--- config.mk ---
export PLATFORM = ihp-sg13g2
export DESIGN_NAME = timer_counter_ctrl
export DESIGN_NICKNAME = d
export VERILOG_FILES = /design/src/rtl/timer_counter_ctrl.sv
export SDC_FILE = /design/constraint.sdc
export NUM_CORES = 1
export LEC_CHECK = 0
export BUFFER_PORTS_ARGS = -buffer_cell sg13g2_buf_2
export CAP_MARGIN = 20
export CORE_AREA = 20 20 83 86
export CTS_BUF_LIST = sg13g2_buf_2
export DETAILED_ROUTE_END_ITERATION = 6
export DIE_AREA = 0 0 103 106
export SYNTH_ARGS = -nofsm -noshare
export SYNTH_HDL_FRONTEND = slang
export SYNTH_SLANG_ARGS = --single-unit
--- constraint.sdc ---
create_clock -name pclk -period 1.15 [get_ports pclk]
set_input_delay 0.115 -clock pclk [delete_from_list [all_inputs] [get_ports pclk]]
set_output_delay 0.115 -clock pclk [all_outputs]
set_load 0.03 [all_outputs]
--- src/rtl/timer_counter_ctrl.sv ---
// Counting controller for the 8-bit timer: aligns to the sampled divided clock,
// turns its rising edges into count ticks and keeps sticky overflow/underflow flags.
module timer_counter_ctrl #(
    parameter int unsigned WIDTH = 8
) (
    input  logic             pclk,
    input  logic             preset_n,
    input  logic             int_clk,
    input  logic [1:0]       cks,
    input  logic             en,
    input  logic             load,
    input  logic [WIDTH-1:0] tdr,
    input  logic             cnt_dn,
    input  logic             ovf_clr,
    input  logic             udf_clr,
    output logic [WIDTH-1:0] cnt,
    output logic             tmr_ovf,
    output logic             tmr_udf,
    output logic             running
);

    localparam logic [WIDTH-1:0] MAXV = '1;

    typedef enum logic [1:0] {
        IDLE  = 2'd0,
        ARMED = 2'd1,
        RUN   = 2'd2
    } state_e;

    state_e           state_q, state_d;
    logic             int_clk_q;
    logic [1:0]       cks_q;
    logic [WIDTH-1:0] cnt_q, cnt_d;
    logic             ovf_q, ovf_d;
    logic             udf_q, udf_d;
    logic             running_q, running_d;

    logic             rise;
    logic             cks_chg;
    logic             tick;

    assign rise    = int_clk & ~int_clk_q;
    assign cks_chg = (cks != cks_q);
    // A tick is lost on disable or clock-select change; the old period is discarded.
    assign tick    = rise & (state_q == RUN) & en & ~cks_chg;

    always_ff @(posedge pclk or negedge preset_n) begin
        if (!preset_n) begin
            state_q   <= IDLE;
            int_clk_q <= 1'b0;
            cks_q     <= 2'b00;
            cnt_q     <= '0;
            ovf_q     <= 1'b0;
            udf_q     <= 1'b0;
            running_q <= 1'b0;
        end else begin
            state_q   <= state_d;
            int_clk_q <= int_clk;
            cks_q     <= cks;
            cnt_q     <= cnt_d;
            ovf_q     <= ovf_d;
            udf_q     <= udf_d;
            running_q <= running_d;
        end
    end

    // Next-state, counter and flag update
    always_comb begin
        state_d   = state_q;
        cnt_d     = cnt_q;
        ovf_d     = ovf_q;
        udf_d     = udf_q;

        if (!en) begin
            state_d = IDLE;
        end else begin
            case (state_q)
                IDLE:    state_d = ARMED;
                ARMED:   if (rise) state_d = RUN;
                RUN:     if (cks_chg) state_d = ARMED;
                default: state_d = IDLE;
            endcase
        end

        if (ovf_clr) ovf_d = 1'b0;
        if (udf_clr) udf_d = 1'b0;

        // Load beats a coincident tick; a set beats a coincident clear.
        if (load) begin
            cnt_d = tdr;
        end else if (tick) begin
            if (!cnt_dn) begin
                if (cnt_q == MAXV) begin
                    cnt_d = '0;
                    ovf_d = 1'b1;
                end else begin
                    cnt_d = cnt_q + WIDTH'(1);
                end
            end else begin
                if (cnt_q == '0) begin
                    cnt_d = MAXV;
                    udf_d = 1'b1;
                end else begin
                    cnt_d = cnt_q - WIDTH'(1);
                end
            end
        end

        running_d = (state_d == RUN);
    end

    assign cnt     = cnt_q;
    assign tmr_ovf = ovf_q;
    assign tmr_udf = udf_q;
    assign running = running_q;

endmodule

==> results.md, run 1 <==
* R2R Path Start: cnt[2]$_DFFE_PN0P_
* DR vias at 763
* Crit-path max cell delay at 220 ps
* H-tree depth at 2
* Initial core utilization at 0.407
* CP arrival at 1150 ps
* Yosys cell types at 26
* Total grt overflow at 0
* Hold Path Cell Cnt at 1
* Area grow syn2layout at 23.5%
* Most frequent cell after synthesis: dfrbpq_1
* First-pass GRT wire length at 4970 um
* Multi-input logic area at 749 um^2
* Final slew viol count at 0
* Post-synthesis compound-gate area fraction at 0.0956
* Hold Fails Final Rpt at 0
* CTS buffer count at 5
* Crit path time final at 1080 ps
* Mux contribution to synthesized area at 0.0236
* Die height at 106 um
* R2r setup slk at 70 ps
* Clk pwr share at 0.190
* Tot Pwr at 1.12 mW
* Setup TNS at 0 ps
* Max-cap violations at 0
* Row Count at 16
* CP max-delay cell: dfrbpq_1
* Cell Pwr Density at 588 nW/um^2
* FMAX at 930 MHz
* Worst-Margin Slew at 178 ps
* CTS resizes at 0
* Largest net degree at the start of global routing at 9
* CP max FO at 4
* Top-area cell type share of the netlist area at 0.478
* Hpwl dp at 2450 um
* Lkg Pwr at 124 nW
* Top post-synthesis cells by area: dfrbpq_1 48%, o21ai_1 5.9%, or4_1 4.7%, xnor2_1 4.7%, nand3_1 4.1%
* WL final at 3090 um
* CTS clk-pin slew, worst paths at 50 ps
* Layout Cells excl Fill at 133
* FILL cells at 238
* XOR/XNOR Fraction of Synth Area at 0.0661
* Simple-gate portion of the synthesized area at 0.302
* Synth cell count leaders: 15 x dfrbpq_1, 10 x o21ai_1, 8 x nand2_1
* RePlAce Congestion at 0.507
* Synth Net Count at 111
* Tcrit/Tclk final at 0.935
* Yosys top cell by area: dfrbpq_1
* Status: completed
* Max-fanout violation count at 0
* Reg-to-reg endpoint: cnt[6]$_DFFE_PN0P_
* DIE WIDTH at 103 um
* Port bufs at 28
* Clock Skew at 3.58 ps
* YS warnings at 1
* Total track usage at 0.0429
* Nets at 152
* Routed vias/inst at 5.74
* Reg area at 735 um^2
* Core Region at 3770 um^2
* Share of cells above drive strength 1 at 0.271
* Internal power at 890 uW
* TAP cells at 0
* Rel. slew slack at 0.929
* Synth Area per Inst at 16.5 um^2
* Number of global-route vias before repair at 807
* Sequential share of power at 0.679
* Sw frac at 0.203
* Crit. End Element: register
* Worst Hold Class: input pin to register
* Clk sinks at 15
* Sequential share of the synthesized area at 0.478
* Final setup viols at 0
* Bufs and invs on worst path at 0
* Initial DRT Pass Iterations at 5
* Main flop type after synthesis: dfrbpq_1
* Drt wl/cell at 23.3 um
* Remaining DRCs at 0
* Mapped cell area at 1540 um^2
* Combinational power share at 0.131
* Worst skew pair latency at 190 ps
* Max Root-Sink Buffers at 2
* Mapped Cells at 93
* Remaining antenna violation count after routing at 0
* Initial antenna violation count at 0
* Worst R2R Path Depth at 5
* CTS root buf: buf_2
* Req. time, crit path at 1220 ps
* Hold Path Origin: cks[0]
* Hold Path End: cks_q[0]$_DFF_PN0_
* P_sw at 227 uW
* Violation count after the first detailed-route iteration at 38
* Cells along the critical path: nor2b_1 > nand4_1 > mux2_1 > or4_1 > nand3_1
* Largest family of logic cells by synthesized area: simple AND/OR/NAND/NOR gates
* Dpl cells at 124
* Full die area at 10900 um^2
* Crit path max-delay family: simple AND/OR/NAND/NOR gates
* FF+latch count, synth at 15
* # diodes at 0
* IR drop worst, VDD at 0.00917 V
* Crit Path Class: register to register
* Critical Path Source Type: register
* CTS tree: done
* Io pins at 29
worst max-delay path by stage:
stage	from	endpoint	slack, ps	cells past startpoint
after floorplan	cnt[2]$_DFFE_PN0P_	cnt[6]$_DFFE_PN0P_	70	5
final	cnt[2]$_DFFE_PN0P_	cnt[6]$_DFFE_PN0P_	70	5
after global routing	cnt[2]$_DFFE_PN0P_	cnt[6]$_DFFE_PN0P_	-3	5
after global placement	cnt[2]$_DFFE_PN0P_	cnt[6]$_DFFE_PN0P_	100	5
after CTS	cnt[2]$_DFFE_PN0P_	cnt[6]$_DFFE_PN0P_	60	5
after detailed placement	cnt[2]$_DFFE_PN0P_	cnt[6]$_DFFE_PN0P_	90	5
timing repair:
item	4_1_cts	5_1_grt
hold buffers	0	2
setup endpoints to repair	0	2
setup buffers	0	1
endpoints found under the hold margin	0	2
area by class of cell:
cell class	count	share of cell area
clock buffer	5	0.0239
inverter	3	0.00860
multi-input combinational	72	0.395
clock inverter	1	0.00287
timing repair buffer	37	0.183
sequential	15	0.387
sequential cells by signal (all words and copies together), names as in the netlist:
| name | flops |
|---|---|
| cnt | 8 |
| cks_q | 2 |
| int_clk_q | 1 |
| running | 1 |
| state_q | 1 |
| tmr_ovf | 1 |
| tmr_udf | 1 |
stage by stage:
step	hold WS (ps)	area, um^2	worst slack [ps]	util
2_1_floorplan	147	1540	74.2	-
3_3_place_gp	213	1810	97.3	0.479
3_5_place_dp	215	1810	86.9	0.479
4_1_cts	14.4	1860	64.1	0.492
5_1_grt	3.65	1900	-3.24	0.503
6_report	25.3	1900	74.9	0.503
power groups by stage:
stage / Clock, mW / Combinational [mW] / Sequential (mW)
floorplan: 0 / 0.0615 / 0.785
global placement: 0 / 0.141 / 0.766
detailed placement: 0 / 0.143 / 0.768
CTS: 0.216 / 0.144 / 0.759
global route: 0.242 / 0.161 / 0.763
finish: 0.212 / 0.146 / 0.759
cell usage in the layout (no fill, tap or decap), types with 3 or more instances in the layout:
cell type  count
nor3_1         3
dfrbpq_1      15
buf_1          5
inv_1          4
nor2b_1        6
and2_1         4
or4_1          5
nand2_1        8
buf_2         34
xnor2_1        5
o21ai_1       10
a22oi_1        3
nand3_1        7
nor2_1         4
kinds of logic (layout without fill, tap and decap cells):
| kind of cell | after synthesis | in the layout |
|---|---|---|
| and+or+nand+nor | 48 | 48 |
| DFF | 15 | 15 |
| buffers and inverters | 6 | 46 |
| xor gates and xnor gates | 7 | 7 |
| AOI/OAI and AO/OA | 15 | 15 |
| muxes | 2 | 2 |
routing by layer:
metal / wire, um / vias to the layer above / part of all wire / track usage
Metal5: 0 / - / 0 / 0
Metal3: 1300 / 14 / 0.42 / 0.0616
Metal2: 1760 / 329 / 0.57 / 0.119
Metal1: - / 420 / - / -
Metal4: 37 / 0 / 0.012 / 0
Power figures use the tool's default switching activity.
==> run 2: changes to the inputs <==
- CORE_AREA: 20 20 83 86 -> default
- CORE_MARGIN: default -> 20
- CORE_UTILIZATION: default -> 38
- CTS_CLUSTER_SIZE: default -> 6
- DIE_AREA: 0 0 103 106 -> default
==> results.md, run 2 (synthesized netlist as in run 1, its figures left out) <==
* Dpl cells at 124 (unchanged)
* Post-route setup slack at 71.7 ps (was 74.9 ps)
* Violation count after the first detailed-route iteration at 36 (was 38)
* Bufs and invs on worst path at 0 (unchanged)
* RePlAce Congestion at 0.485 (was 0.507)
* Initial antenna violation count at 0 (unchanged)
* Layout Cells excl Fill at 131 (was 133)
* Crit-path max cell delay at 220 ps (about the same)
* Rel. slew slack at 0.919 (was 0.929)
* Max-cap violations at 0 (unchanged)
* Req. time, crit path at 1210 ps (was 1220 ps)
* Crit. End Element: register (unchanged)
* CP max FO at 4 (unchanged)
* Max Root-Sink Buffers at 2 (unchanged)
* Max-fanout violation count at 0 (unchanged)
* Remaining DRCs at 0 (unchanged)
* Share of cells above drive strength 1 at 0.305 (was 0.271)
* Core Region at 3830 um^2 (was 3770 um^2)
* Hpwl dp at 2430 um (was 2450 um)
* Metal2 wire length at 1750 um (was 1760 um)
* FMAX at 927 MHz (was 930 MHz)
* Port bufs at 28 (unchanged)
* TAP cells at 0 (unchanged)
* Worst Hold Class: input pin to register (unchanged)
* Crit path time final at 1080 ps (about the same)
* Row Count at 16 (unchanged)
* # diodes at 0 (unchanged)
* Initial core utilization at 0.401 (was 0.407)
* WL final at 3050 um (was 3090 um)
* WL Metal4 at 32 um (was 37 um)
* CTS buffer count at 5 (unchanged)
* Commonest cells after routing, fill and taps aside: 34 x buf_2, 13 x dfrbpq_1, 10 x o21ai_1, 8 x nand2_1, 7 x nand3_1 (was 34 x buf_2, 15 x dfrbpq_1, 10 x o21ai_1, 8 x nand2_1, 7 x nand3_1)
* Crit. Startpoint: cnt[2]$_DFFE_PN0P_ (unchanged)
* Crit path max-delay family: simple AND/OR/NAND/NOR gates (unchanged)
* Post-Place Cell Area at 1810 um^2 (unchanged)
* Cells along the critical path: nor2b_2 > nand4_1 > mux2_1 > or4_1 > nand3_1 (was nor2b_1 > nand4_1 > mux2_1 > or4_1 > nand3_1)
* Util after Layout at 0.490 (was 0.503)
* Die height at 104 um (was 106 um)
* Area grow syn2layout at 22.1% (was 23.5%)
* CTS root buf: buf_2 (unchanged)
* Cell Pwr Density at 593 nW/um^2 (was 588 nW/um^2)
* Hold Fails Final Rpt at 0 (unchanged)
* Lkg Pwr at 130 nW (was 124 nW)
* DIE WIDTH at 104 um (was 103 um)
* Critical Path Source Type: register (unchanged)
* Tot Pwr at 1.11 mW (was 1.12 mW)
* H-tree depth at 2 (unchanged)
* Total grt overflow at 0 (unchanged)
* Drt wl/cell at 23.3 um (about the same)
* Metal3 WL post-DR at 1270 um (was 1300 um)
* CP arrival at 1140 ps (was 1150 ps)
* CTS clk-pin slew, worst paths at 50 ps (about the same)
* Total track usage at 0.0421 (was 0.0429)
* Max reg flops at 8 (unchanged)
* DR vias at 762 (was 763)
* Clk sinks at 15 (unchanged)
* Full die area at 10700 um^2 (was 10900 um^2)
* Final slew viol count at 0 (unchanged)
* Pre-CTS WS at 72.9 ps (was 86.9 ps)
* Worst skew pair latency at 180 ps (was 190 ps)
* Routed vias/inst at 5.82 (was 5.74)
* Io pins at 29 (unchanged)
* First-pass GRT wire length at 4920 um (was 4970 um)
* Clock Skew at 8.06 ps (was 3.58 ps)
* Hold buffers post-CTS at 0 (unchanged)
* Nets at 150 (was 152)
* Final setup viols at 0 (unchanged)
* CP max-delay cell: dfrbpq_1 (unchanged)
* Remaining antenna violation count after routing at 0 (unchanged)
* Commonest non-fill, non-tap cell in the layout: buf_2 (unchanged)
* R2R Path Start: cnt[2]$_DFFE_PN0P_ (unchanged)
* Setup TNS at 0 ps (unchanged)
* Design area at 1880 um^2 (was 1900 um^2)
* CTS tree: done (unchanged)
* Largest net degree at the start of global routing at 9 (unchanged)
* Hold Path Origin: cks[1] (was cks[0])
* Tcrit/Tclk final at 0.938 (was 0.935)
* Initial DRT Pass Iterations at 4 (was 5)
* Final hold slack at 26.7 ps (was 25.3 ps)
* Worst-Margin Slew at 203 ps (was 178 ps)
* IR drop worst, VDD at 0.00412 V (was 0.00917 V)
* Crit Path Class: register to register (unchanged)
* Status: completed (unchanged)
* Number of global-route vias before repair at 785 (was 807)
run 2: changes by cell type in the layout (fill, tap and decap cells not counted), sizes merged:
| cell | delta |
|---|---|
| dlygate4sd3 | -2 |
run 2: power by group:
part / switching, mW / internal [mW] / total (mW)
Clock: 0.120 / 0.0886 / 0.209
Combinational: 0.0752 / 0.0681 / 0.143
Sequential: 0.0281 / 0.733 / 0.761
Total: 0.223 / 0.890 / 1.11
run 2: repair_timing:
action	CTS	global route
endpoints found under the hold margin	0	0
setup endpoints to repair	0	1
setup buffers	0	1
gates resized for setup	0	4
run 2: area by class of cell:
class | count | area, um^2
Inverter | 3 | 16.3
Sequential cell | 15 | 738
Fill cell | 234 | 1960
Clock buffer | 5 | 45.4
Timing Repair Buffer | 35 | 314
Multi-Input combinational cell | 72 | 757
Clock inverter | 1 | 5.44
run 2: final timing paths:
check	depth (start not counted)	to	slack, ps
setup / recovery	5	cnt[6]$_DFFE_PN0P_	70
hold / removal	1	cks_q[1]$_DFF_PN0_	30
setup reg to reg	5	cnt[6]$_DFFE_PN0P_	70
hold reg to reg	2	tmr_udf$_DFF_PN0_	300
max in group asynchronous	2	cnt[6]$_DFFE_PN0P_	760
min in group asynchronous	1	cks_q[1]$_DFF_PN0_	180
run 2: per-layer routing:
| metal | GRT usage | share of wire |
|---|---|---|
| Metal2 | 0.115 | 0.57 |
| Metal3 | 0.0605 | 0.42 |
| Metal5 | 0 | 0 |
| Metal4 | 0 | 0.010 |
